<file path="src/rtl/alu_issue_ctrl_pkg.sv">
// Shared constants for the ALU issue controller: datapath sizing, ALU opcodes, FSM states.
package alu_issue_ctrl_pkg;

    localparam int unsigned DW   = 20;
    localparam int unsigned NREG = 8;
    localparam int unsigned AW   = 3;

    localparam logic [2:0] OP_AND = 3'b000;
    localparam logic [2:0] OP_OR  = 3'b001;
    localparam logic [2:0] OP_XOR = 3'b010;
    localparam logic [2:0] OP_NOR = 3'b011;
    localparam logic [2:0] OP_ADD = 3'b100;
    localparam logic [2:0] OP_SUB = 3'b101;
    localparam logic [2:0] OP_MUL = 3'b110;
    localparam logic [2:0] OP_DIV = 3'b111;

    typedef enum logic [1:0] {
        ST_IDLE  = 2'd0,
        ST_ISSUE = 2'd1,
        ST_RESP  = 2'd2
    } state_t;

endpackage

</file>
<file path="src/rtl/alu_issue_ctrl_regfile.sv">
// Local operand register file: two asynchronous read ports, one write port, cleared on reset.
module alu_regfile #(
    parameter int unsigned WIDTH  = 20,
    parameter int unsigned DEPTH  = 8,
    parameter int unsigned ADDR_W = 3
) (
    input  logic              clk,
    input  logic              rst_n,
    input  logic              we,
    input  logic [ADDR_W-1:0] waddr,
    input  logic [WIDTH-1:0]  wdata,
    input  logic [ADDR_W-1:0] raddr_a,
    output logic [WIDTH-1:0]  rdata_a,
    input  logic [ADDR_W-1:0] raddr_b,
    output logic [WIDTH-1:0]  rdata_b
);

    logic [WIDTH-1:0] regs [DEPTH];

    always_ff @(posedge clk or negedge rst_n) begin
        if (!rst_n) begin
            for (int unsigned i = 0; i < DEPTH; i++) begin
                regs[i] <= '0;
            end
        end else if (we) begin
            regs[waddr] <= wdata;
        end
    end

    assign rdata_a = regs[raddr_a];
    assign rdata_b = regs[raddr_b];

endmodule

</file>
<file path="src/rtl/alu_issue_ctrl.sv">
// Request-side sequencer for the external 20-bit ALU: operand fetch, issue, writeback and response.
module alu_issue_ctrl
    import alu_issue_ctrl_pkg::*;
(
    input  logic          clk,
    input  logic          rst_n,
    input  logic          ld_en,
    input  logic [AW-1:0] ld_addr,
    input  logic [DW-1:0] ld_data,
    output logic          ld_ready,
    input  logic          req_valid,
    output logic          req_ready,
    input  logic [2:0]    req_op,
    input  logic [AW-1:0] req_ra,
    input  logic [AW-1:0] req_rb,
    input  logic [AW-1:0] req_rd,
    output logic [DW-1:0] alu_a,
    output logic [DW-1:0] alu_b,
    output logic [2:0]    alu_sel,
    input  logic [DW-1:0] alu_res,
    input  logic          alu_carry,
    output logic          rsp_valid,
    input  logic          rsp_ready,
    output logic [DW-1:0] rsp_data,
    output logic          rsp_carry,
    output logic          rsp_dz
);

    state_t        state;
    logic [2:0]    op_q;
    logic [AW-1:0] rd_q;
    logic [DW-1:0] opa_q;
    logic [DW-1:0] opb_q;
    logic [DW-1:0] res_q;
    logic          carry_q;
    logic          dz_q;
    logic          rsp_valid_q;

    logic          div_zero;
    logic [DW-1:0] res_next;
    logic [DW-1:0] rf_rdata_a;
    logic [DW-1:0] rf_rdata_b;
    logic          rf_we;
    logic [AW-1:0] rf_waddr;
    logic [DW-1:0] rf_wdata;

    // Handshake readies are gated by rst_n so both read 0 while reset is held.
    assign ld_ready  = rst_n & (state == ST_IDLE) & ld_en;
    assign req_ready = rst_n & (state == ST_IDLE) & ~ld_en;

    assign div_zero = (op_q == OP_DIV) && (opb_q == '0);
    assign res_next = div_zero ? '1 : alu_res;

    // Load (IDLE only) and writeback (ISSUE only) share the single write port.
    assign rf_we    = ld_ready | (state == ST_ISSUE);
    assign rf_waddr = (state == ST_ISSUE) ? rd_q : ld_addr;
    assign rf_wdata = (state == ST_ISSUE) ? res_next : ld_data;

    alu_regfile #(
        .WIDTH  (DW),
        .DEPTH  (NREG),
        .ADDR_W (AW)
    ) u_rf (
        .clk     (clk),
        .rst_n   (rst_n),
        .we      (rf_we),
        .waddr   (rf_waddr),
        .wdata   (rf_wdata),
        .raddr_a (req_ra),
        .rdata_a (rf_rdata_a),
        .raddr_b (req_rb),
        .rdata_b (rf_rdata_b)
    );

    always_ff @(posedge clk or negedge rst_n) begin
        if (!rst_n) begin
            state       <= ST_IDLE;
            op_q        <= '0;
            rd_q        <= '0;
            opa_q       <= '0;
            opb_q       <= '0;
            res_q       <= '0;
            carry_q     <= 1'b0;
            dz_q        <= 1'b0;
            rsp_valid_q <= 1'b0;
        end else begin
            unique case (state)
                ST_IDLE: begin
                    if (req_valid && req_ready) begin
                        op_q  <= req_op;
                        rd_q  <= req_rd;
                        opa_q <= rf_rdata_a;
                        opb_q <= rf_rdata_b;
                        state <= ST_ISSUE;
                    end
                end
                ST_ISSUE: begin
                    res_q       <= res_next;
                    dz_q        <= div_zero;
                    carry_q     <= alu_carry;
                    rsp_valid_q <= 1'b1;
                    state       <= ST_RESP;
                end
                ST_RESP: begin
                    if (rsp_ready) begin
                        rsp_valid_q <= 1'b0;
                        state       <= ST_IDLE;
                    end
                end
                default: state <= ST_IDLE;
            endcase
        end
    end

    assign alu_a     = opa_q;
    assign alu_b     = opb_q;
    assign alu_sel   = op_q;
    assign rsp_valid = rsp_valid_q;
    assign rsp_data  = res_q;
    assign rsp_carry = carry_q;
    assign rsp_dz    = dz_q;

endmodule

</file>
<file path="config.mk">
export PLATFORM = ihp-sg13g2
export DESIGN_NAME = alu_issue_ctrl
export DESIGN_NICKNAME = d
export VERILOG_FILES = /design/src/rtl/alu_issue_ctrl_pkg.sv /design/src/rtl/alu_issue_ctrl_regfile.sv /design/src/rtl/alu_issue_ctrl.sv
export SDC_FILE = /design/constraint.sdc
export NUM_CORES = 1
export LEC_CHECK = 0
export BUFFER_PORTS_ARGS = -buffer_cell sg13g2_buf_4
export CORE_ASPECT_RATIO = 0.75
export CORE_MARGIN = 20
export CORE_UTILIZATION = 37
export CTS_CLUSTER_DIAMETER = 50
export CTS_CLUSTER_SIZE = 5
export DETAILED_ROUTE_END_ITERATION = 8
export GPL_TIMING_DRIVEN = 0
export PLACE_DENSITY_LB_ADDON = 0.2
export SYNTH_ARGS = -nofsm -noshare
export SYNTH_HDL_FRONTEND = slang
export SYNTH_SLANG_ARGS = --single-unit
</file>
<file path="constraint.sdc">
create_clock -name clk -period 2.6 [get_ports clk]
set_input_delay 0.13 -clock clk [delete_from_list [all_inputs] [get_ports clk]]
set_output_delay 0.13 -clock clk [all_outputs]
set_load 0.01 [all_outputs]
</file>
# Word-level counts from Yosys, hierarchy flattened
# Index checks and enable logic that the tools add are counted.
# Widths: inputs -> output; s select.
[totals]
inputBits = 61
ff_bits = 231
wordCells = 60
output_inout_bits = 68
[classes]
n_eq_ne = 5
mux = 17
order_cmp = 4
n_bitwise = 8
reduce_logical = 9
[op_table]
columns = ["op", "n"]
rows = [
  ["$bwmux 160", 1],
  ["$mux 20", 7],
  ["$bmux 20 s3", 2],
  ["$demux 20 s3", 1],
  ["$logic_not 20->1", 1],
  ["$ge 4x4->1 const B", 3],
  ["$not 3->4", 3],
  ["$pmux 2 s3", 1],
  ["$reduce_and 2->1", 3],
  ["$lt 4x1->1 const B", 1],
  ["$mux 2", 2],
  ["$and 1x1->1", 3],
  ["$eq 3x3->1 const B", 1],
  ["$logic_and 1x1->1", 3],
  ["$mux 3", 1],
  ["$eq 2x1->1 const B", 1],
  ["$eq 2x2->1 const B", 1],
  ["$logic_not 2->1", 1],
  ["$ne 2x1->1 const B", 1],
  ["$ne 2x2->1 const B", 1],
  ["$pmux 1 s2", 1],
  ["$reduce_bool 2->1", 1],
  ["$mux 1", 1],
  ["$not 1->1", 1],
  ["$or 1x1->1", 1],
]

# Logic depth before layout (Yosys ltp)
# Gate-level depths: netlist (run 1).
[logic_depth]
word_depth = 8
ltp_mapped = 9

# Cells and area by module
# Synthesis (run 1) repeated with hierarchy kept, for this count alone.
[hier_totals]
hier_cells = 822
hier_area_um2 = 21887.1
[by_module_without_submodules]
columns = ["module", "area_per_inst_um2", "cells_per_inst", "n_inst"]
rows = [
  ["alu_regfile", 15500.4, 515, 1],
  ["alu_issue_ctrl", 6386.7, 307, 1],
]

# Least setup slack after synthesis (run 1)
# OpenSTA, ideal clock, no wires.
[synth_timing]
path_kind = "register to register"
from = "reg state[0]"
to = "reg u_rf.regs[100] in the netlist's numbering"
slack_ps = 1462
t_arrival_ps = 1010
required_time_ps = 2472
synth_period_minus_slack_ps = 1138
path_stages_with_launch = 10
path_cell_list = "dfrbpq_1 > buf_8 > nor2b_1 > buf_2 > and4_1 > nand4_1 > buf_4 > buf_8 > buf_8 > a22oi_1"
[synth_via]
elab_chain_cells = 8
elab_cells_between_ends = 14
classes_between = "2 x order compare; 1 x eq/ne; 5 x mux; 4 x bitwise; 2 x reduce/logical"
[synth_rtl]
columns = ["element", "line", "rtl"]
rows = [
  ["start: declaration", "alu_issue_ctrl.sv:29", "state_t state;"],
  ["start signal: assignment", "alu_issue_ctrl.sv:77", "state <= ST_IDLE;"],
  ["start signal: assignment", "alu_issue_ctrl.sv:94", "state <= ST_ISSUE;"],
  ["start signal: assignment", "alu_issue_ctrl.sv:102", "state <= ST_RESP;"],
  ["$eq 2x1->1", "alu_issue_ctrl.sv:55, alu_issue_ctrl.sv:56, alu_issue_ctrl.sv:57", ""],
  ["$mux 3", "alu_issue_ctrl.sv:56", "assign rf_waddr = (state == ST_ISSUE) ? rd_q : ld_addr;"],
  ["$not 3->4 (not written as such)", "alu_issue_ctrl_regfile.sv:26", "regs[waddr] <= wdata;"],
  ["$ge 4x4->1 (not written as such) / $lt 4x1->1 (equally long branches)", "alu_issue_ctrl_regfile.sv:26", ""],
  ["$logic_and 1x1->1 (not written as such)", "alu_issue_ctrl_regfile.sv:26", ""],
  ["$mux 20 (not written as such)", "alu_issue_ctrl_regfile.sv:26", ""],
  ["$demux 20 s3", "alu_issue_ctrl_regfile.sv:26", ""],
  ["$bwmux 160", "alu_issue_ctrl_regfile.sv:26", ""],
  ["end signal: indexed assignment", "alu_issue_ctrl_regfile.sv:26", ""],
  ["end: declaration", "alu_issue_ctrl_regfile.sv:18", "logic [WIDTH-1:0] regs [DEPTH];"],
]
# Several ways; a longest one is shown, not always the timed one.
# A chain may end at the register's enable or synchronous reset.

# Final worst setup path (run 1)
[layout_timing]
from = "reg state[0]"
to = "reg u_rf.regs[95] in the netlist's numbering"
# The elaborated chain is that of the path after synthesis.

==> summary.txt, run 1 <==
CP most frequent cell = buf_1
Fmax = 0.4223 GHz
Register area share after synthesis = 0.4892
# diodes = 0
Metal4 wire len = 4591 um
H-tree levels = 3
Starting DRT DRC Count = 805
Layout Nets = 1666
Top cells by area, synth = dfrbpq_1 49%, mux4_1 13%, nor4_1 7.7%
Hold Vio Cnt, Final = 0
Clock power share = 0.330
Leak Pwr = 2230 nW
Status = finished, final reports clean
Max_slew headroom = 0.7718
Die span in x = 328.8 um
Clock Root Buffer = buf_16
CP top delay family = buffers and inverters
Seq cells post-synth = 231
Max Cap Viol = 0
CTS Sinks = 231
Period minus WS final = 2.368 ns
Hpwl dp = 60590 um
CP max stage delay = 0.24 ns
CP max stage cell = buf_1
# IOs = 129
Die area = 84350 sq um
Cell Pwr Density = 481.2 nW/um^2
Seq pwr share = 0.491
Mean Syn Cell Area = 18.48 sq um
Initial antenna violation count = 0
Sw Pwr = 3.196 mW
Core area = 61070 sq um
Post-DP Area = 26150 sq um
GRT Resource Usage Total = 0.1155
CP Buf/Inv Count = 9
Kind of end point of the critical path = flop
Clock Latency Late Sink = 0.28 ns
Post-layout util = 0.4715
Final non-filler cell area = 28790 sq um
First-pass GRT wire length = 105800 um
Syn Inst Count = 1252
Worst Clk Skew = 0.006915 ns
Net Sw Frac = 0.2307
Pre-CTS WS = 0.2077 ns
CTS clock-pin slew for the worst setup and hold paths = 0.02 ns
IO Port Bufs = 122
RSZ-0062 raised after global routing = no
Post-synth cell types = 23
Post-route ant nets = 0
Pint = 10.66 mW
Maximum buffer depth of the clock tree = 3
DR vias/cell = 7.458
RePlAce Congestion = 0.5367
Starting Density = 0.3789
Period utilization = 0.9107
Metal3 routed WL = 40000 um
HP Class = in2reg
CP cell instances = buf_8 > buf_1 > nor2b_1 > buf_2 > and4_1 > nand4_1 > buf_4 > buf_1 > buf_8 > buf_1 > buf_8 > buf_1 > a22oi_1
Share of cells above drive strength 1 = 0.1734
Largest area contributor in the synthesized netlist = dfrbpq_1
YS warnings = 1
Synthesis-to-layout area growth = 24.43%
Cts repair resizes = 0
GRT Residual Overflow = 0
Via count = 12000
WS Path Type = reg2reg
Vias in the first global route = 12475
Setup TNS = 0 ns
Worst-Margin Slew = 0.5723 ns
Post-synth top area share = 0.4892
Drt first pass iters = 5
Tap cells = 0
Setup crit start kind = flop
Die extent in y = 256.6 um
DRC viols = 0
Row cnt = 56
Most frequent cells in the layout = 238 x buf_1, 231 x dfrbpq_1, 169 x inv_1
WL/cell = 47.03 um
Final WS setup = 0.2321 ns
Crit-path max FO = 8
CP required = 2.73 ns
Wl on Metal2 = 30360 um
Worst path arrival time = 2.50 ns
TritonCTS clock tree = built
CTS buffer count = 57
Max-fanout violation count = 0
Final setup fails = 0
WL final = 75680 um
Peak supply drop = 17.82 mV
Syn_nets = 1313
Slew Viols, Final = 0
Synthesized cell area = 23140 sq um
Combinational cell fraction of total power = 0.179
Commonest non-fill, non-tap cell in the layout = buf_1
Largest net degree at the start of global routing = 9
[worst register-to-register path, stage by stage, from the launching register on]
cell and delay [ns]:
dfrbpq_1 0.19, buf_8 0.08, buf_1 0.14, nor2b_1 0.13
buf_2 0.19, and4_1 0.20, nand4_1 0.10, buf_4 0.13
buf_1 0.17, buf_8 0.12, buf_1 0.24, buf_8 0.16
buf_1 0.23, a22oi_1 0.14
[cells by family (layout without fill, tap and decap cells)]
group / count (synthesis) / count (layout) / synth area share
buf+inv: 330 / 687 / 0.1061
simple gates: 314 / 314 / 0.1311
compound gates: 264 / 264 / 0.1160
flops: 231 / 231 / 0.4892
mux: 113 / 113 / 0.1577
[Yosys cell counts]
library cell,number
buf_2,78
buf_4,10
dfrbpq_1,231
buf_1,67
o21ai_1,62
mux2_1,33
or2_1,2
mux4_1,80
buf_8,9
and2_1,2
or3_1,8
a21oi_1,40
nor3_1,2
nor2_1,42
and4_1,1
inv_1,166
nand4_1,2
nor2b_1,40
nand2b_1,6
nor4_1,164
and3_1,1
a22oi_1,162
nand2_1,44
[per-layer routing]
metal | part of all wire | vias up | global-route usage
Metal1 | - | 5561 | -
Metal2 | 0.40 | 5766 | 0.2334
Metal3 | 0.53 | 633 | 0.2193
Metal4 | 0.061 | 40 | 0.006976
Metal5 | 0.0095 | - | 0.002803
[path summary, 6_finish.rpt]
path | slack [ns] | cells past startpoint | start | endpoint
max | 0.23 | 13 | state[0] | u_rf.regs[95]
min | 0.05 | 2 | req_rd[0] | rd_q[0]
max reg2reg | 0.23 | 13 | state[0] | u_rf.regs[95]
min reg2reg | 0.28 | 2 | alu_a[8] | alu_a[8]
max in group asynchronous | 1.57 | 5 | rst_n | u_rf.regs[128]
min in group asynchronous | 0.32 | 2 | rst_n | u_rf.regs[90]
[timing repair]
item                                   4_1_cts  5_1_grt
hold buffers                                 1        0
endpoints found under the hold margin        1        0
setup buffers                                0        0
[through the flow]
stage,power (mW),hold slack (ns),cells
6_report,13.86,0.04699,1609
5_1_grt,14.26,0.01084,1609
4_1_cts,13.79,0.01402,1609
3_5_place_dp,9.250,0.2787,1545
3_3_place_gp,9.115,0.2740,1374
2_1_floorplan,8.009,0.2110,1252
[flip-flops by register name, summed over array words and instances, names as in the netlist]
| signal | cells |
|---|---|
| rsp_data | 20 |
| alu_b | 20 |
| state | 2 |
| rsp_dz | 1 |
| alu_a | 20 |
| alu_sel | 3 |
| rsp_valid | 1 |
| u_rf.regs | 160 |
| rd_q | 3 |
| rsp_carry | 1 |
[cell type report]
type                    count  area (sq um)
fillers                  3512         32270
inverters                 166         903.6
plain buffers             164          1551
clock inverters             6         38.10
clock buffers              57          2586
flip-flops and latches    231         11320
multi-input cells         691          9368
repair buffers            294          3028
[power groups by stage]
stage | combinational (mW) | sequential (mW) | clock, mW
after floorplan | 1.38 | 6.63 | 0
after global placement | 2.33 | 6.79 | 0
after detailed placement | 2.45 | 6.80 | 0
after CTS | 2.46 | 6.78 | 4.55
after global routing | 2.68 | 6.88 | 4.70
final | 2.49 | 6.80 | 4.57
Note: power is estimated with default switching activity, not from simulation.
==> run 2: changes to the inputs <==
--- a/config.mk
+++ b/config.mk
@@ -13,7 +13,7 @@
 export CTS_CLUSTER_SIZE = 5
 export DETAILED_ROUTE_END_ITERATION = 8
 export GPL_TIMING_DRIVEN = 0
-export PLACE_DENSITY_LB_ADDON = 0.2
 export SYNTH_ARGS = -nofsm -noshare
 export SYNTH_HDL_FRONTEND = slang
+export SYNTH_HIERARCHICAL = 1
 export SYNTH_SLANG_ARGS = --single-unit
==> run 2 against run 1 <==
  * Register-to-register slack better by 0.098 ns
  * Critical endpoint is now alu_a[18]
  * First-iteration DRC count decreased by 68%
  * Power up 3.7%
  * Fmax rose by 0.37%
  * Area after synthesis shrank 5.4%
  * Synthesized cell count shrank 34%
  * Flip-flop and latch count unchanged
  * Wire length decreased by 34%
  * Largest cell class unchanged
  * Via count shrank 38%
==> summary.txt, run 2 <==
Die span in x = 320.8 um (-2.4%)
WL/cell = 45.44 um (-3.4%)
Leak Pwr = 2216 nW (-0.62%)
Vias in the first global route = 8498 (-32%)
Pint = 11.54 mW (+8.3%)
Syn Inst Count = 822 (-34%)
Tap cells = 0 (unchanged)
IO Port Bufs = 122 (unchanged)
Post-synth cell types = 27 (+17%)
Post-CTS setup repair buffer count = 0 (unchanged)
Power Total = 14.36 mW (+3.7%)
Max Cap Viol = 0 (unchanged)
# IOs = 129 (unchanged)
Starting DRT DRC Count = 257 (-68%)
Post-DP Area = 24330 sq um (-7.0%)
Die area = 80410 sq um (-4.7%)
Drt first pass iters = 4 (-1)
Metal3 routed WL = 26320 um (-34%)
Post-route ant nets = 0 (unchanged)
Placed cells = 1036 (-33%)
Period utilization = 0.9073 (-0.003372)
Clock power share = 0.314 (-0.016)
RSZ-0062 raised after global routing = no
Largest register FFs = 160 (unchanged)
DR vias/cell = 6.710 (-10%)
Seq cells post-synth = 231 (unchanged)
Starting Density = 0.3756 (-0.003362)
Combinational cell fraction of total power = 0.176 (-0.003)
Clock Latency Late Sink = 0.27 ns (about the same)
CP required = 2.75 ns (+0.02 ns)
Hold Vio Cnt, Final = 0 (unchanged)
Post-Layout Cell Count = 1102 (-32%)
First-pass GRT wire length = 71580 um (-32%)
Metal4 wire len = 627 um (-86%)
Period minus WS final = 2.359 ns (-0.008767 ns)
Crit-path max FO = 8 (unchanged)
Largest net degree at the start of global routing = 9 (unchanged)
GRT Residual Overflow = 0 (unchanged)
Core area = 58280 sq um (-4.6%)
CTS clock-pin slew for the worst setup and hold paths = 0.02 ns (about the same)
WS Path Type = in2reg
Status = finished, final reports clean
Post-synth top area share = 0.5170 (+0.02784)
Net Sw Frac = 0.1962 (-0.03448)
Worst path depth = 11 (-2)
CP most frequent cell = buf_1
Slew Viols, Final = 0 (unchanged)
Synthesized cell area = 21890 sq um (-5.4%)
YS warnings = 4 (+3)
Hpwl dp = 38480 um (-36%)
Largest Register = u_rf/regs
Syn_nets = 883 (-33%)
Commonest cells in the netlist = 290 x mux2_1, 231 x dfrbpq_1, 80 x mux4_1
DRC viols = 0 (unchanged)
CP cell instances = buf_4 > buf_1 > buf_1 > buf_1 > nand2b_1 > nor4_2 > buf_8 > buf_1 > buf_8 > buf_1 > mux2_1
WL final = 50080 um (-34%)
Kind of end point of the critical path = flop
Final setup fails = 0 (unchanged)
Mean Syn Cell Area = 26.63 sq um (+44%)
H-tree levels = 3 (unchanged)
Commonest non-fill, non-tap cell in the layout = mux2_1
Final non-filler cell area = 26970 sq um (-6.3%)
CP max stage cell = buf_1
Worst path arrival time = 2.50 ns (about the same)
Most frequent cells in the layout = 290 x mux2_1, 231 x dfrbpq_1, 129 x buf_4
# diodes = 0 (unchanged)
Clock Root Buffer = buf_16
Top FF cell, synth = dfrbpq_1
Post-layout util = 0.4628 (-0.008649)
TritonCTS clock tree = built
Largest area contributor in the synthesized netlist = dfrbpq_1
Register area share after synthesis = 0.5170 (+0.02784)
Peak supply drop = 7.494 mV (-58%)
Most frequent cell after synthesis = mux2_1
CP Buf/Inv Count = 8 (-1)
CP top delay family = buffers and inverters
Layout Nets = 1157 (-31%)
Hold depth = 2 (unchanged)
RePlAce Congestion = 0.5282 (-1.6%)
Wl on Metal2 = 23140 um (-24%)
GRT Resource Usage Total = 0.08159 (-0.03389)
Worst Clk Skew = 0.006030 ns (-0.0008844 ns)
Setup crit start kind = input pin
Setup TNS = 0 ns (unchanged)
HP Class = in2reg
Synthesis-to-layout area growth = 23.24%
Die extent in y = 250.6 um (-2.3%)
Worst R2R Setup Slack = 0.33 ns (+0.10 ns)
CTS Sinks = 231 (unchanged)
Max_slew headroom = 0.7689 (-0.002895)
Initial antenna violation count = 0 (unchanged)
Sw Pwr = 2.818 mW (-12%)
Pre-CTS WS = -0.1256 ns (-0.3334 ns)
Row cnt = 55 (-1.8%)
CP max stage delay = 0.38 ns (+0.14 ns)
Worst-Margin Slew = 0.5795 ns (+0.007259 ns)
Final WS setup = 0.2409 ns (+0.008767 ns)
Share of cells above drive strength 1 = 0.2214 (+0.04802)
Max-fanout violation count = 0 (unchanged)
Top cells by area, synth = dfrbpq_1 52%, mux2_1 24%, mux4_1 14%
Cell Pwr Density = 532.5 nW/um^2 (+11%)
Fmax = 0.4239 GHz (+0.37%)
Hold slack = 0.05646 ns (+0.009475 ns)
R2R depth = 8 (-5)
Seq pwr share = 0.509 (+0.018)
Via count = 7394 (-38%)
Maximum buffer depth of the clock tree = 3 (unchanged)
CTS buffer count = 57 (unchanged)
## run 2: cell types whose count changed in the layout (fill, tap and decap cells not counted), moves of 8 or more
cell | before | now
nand2_1 | 44 | 3
a21oi_1 | 40 | 2
inv_1 | 169 | 69
or3_1 | 8 | 0
nor4_1 | 164 | 3
buf_1 | 238 | 120
o21ai_1 | 62 | 42
nor2_1 | 42 | 1
nor2b_1 | 40 | 0
mux2_1 | 33 | 290
buf_8 | 9 | 30
buf_2 | 78 | 16
a22oi_1 | 162 | 0
## run 2: cell type report
type | instances | area (sq um)
sequential | 231 | 11320
buffer | 81 | 1158
fill | 3156 | 31310
clock buffer | 57 | 2586
timing repair buffer | 215 | 2455
clock inverter | 8 | 45.36
multi-input combinational | 448 | 9076
inverter | 62 | 337.5
## run 2: path summary, 6_finish.rpt
check | startpoint | endpoint
min in group asynchronous | rst_n | alu_sel[0]
worst max-delay path | rst_n | alu_a[18]
worst max register to register | alu_b[19] | u_rf/regs[140]
worst min-delay path | req_op[0] | alu_sel[0]
max in group asynchronous | rst_n | u_rf/regs[0]
worst min register to register | rsp_dz | rsp_dz
## run 2: kinds of logic (layout without fill, tap and decap cells)
| logic type | count (synthesis) | count (layout) | synth area share |
|---|---|---|---|
| AND/OR/NAND/NOR | 33 | 33 | 0.01617 |
| flip-flops | 231 | 231 | 0.5170 |
| multiplexers | 370 | 370 | 0.3797 |
| buffers and inverters | 143 | 423 | 0.06831 |
| AO/OA/AOI/OAI | 45 | 45 | 0.01882 |
## run 2: repair_timing
action | in CTS | in global routing
endpoints found under the hold margin | 1 | 0
hold buffers | 1 | 0
resized for setup | 0 | 0
## run 2: power by group through the flow
| stage | sequential (mW) | clock, mW | combinational (mW) |
|---|---|---|---|
| after floorplan | 7.17 | 0 | 1.57 |
| after global placement | 7.33 | 0 | 2.49 |
| after detailed placement | 7.33 | 0 | 2.56 |
| after CTS | 7.32 | 4.53 | 2.57 |
| after global routing | 7.43 | 4.67 | 2.74 |
| final | 7.32 | 4.51 | 2.53 |
## run 2: per-layer routing
layer / part of all wire / vias up / GRT usage
Metal2: 0.46 / 3512 / 0.1700
Metal5: 0 / - / 0
Metal3: 0.53 / 56 / 0.1554
Metal1: - / 3826 / -
Metal4: 0.013 / 0 / 0.001785
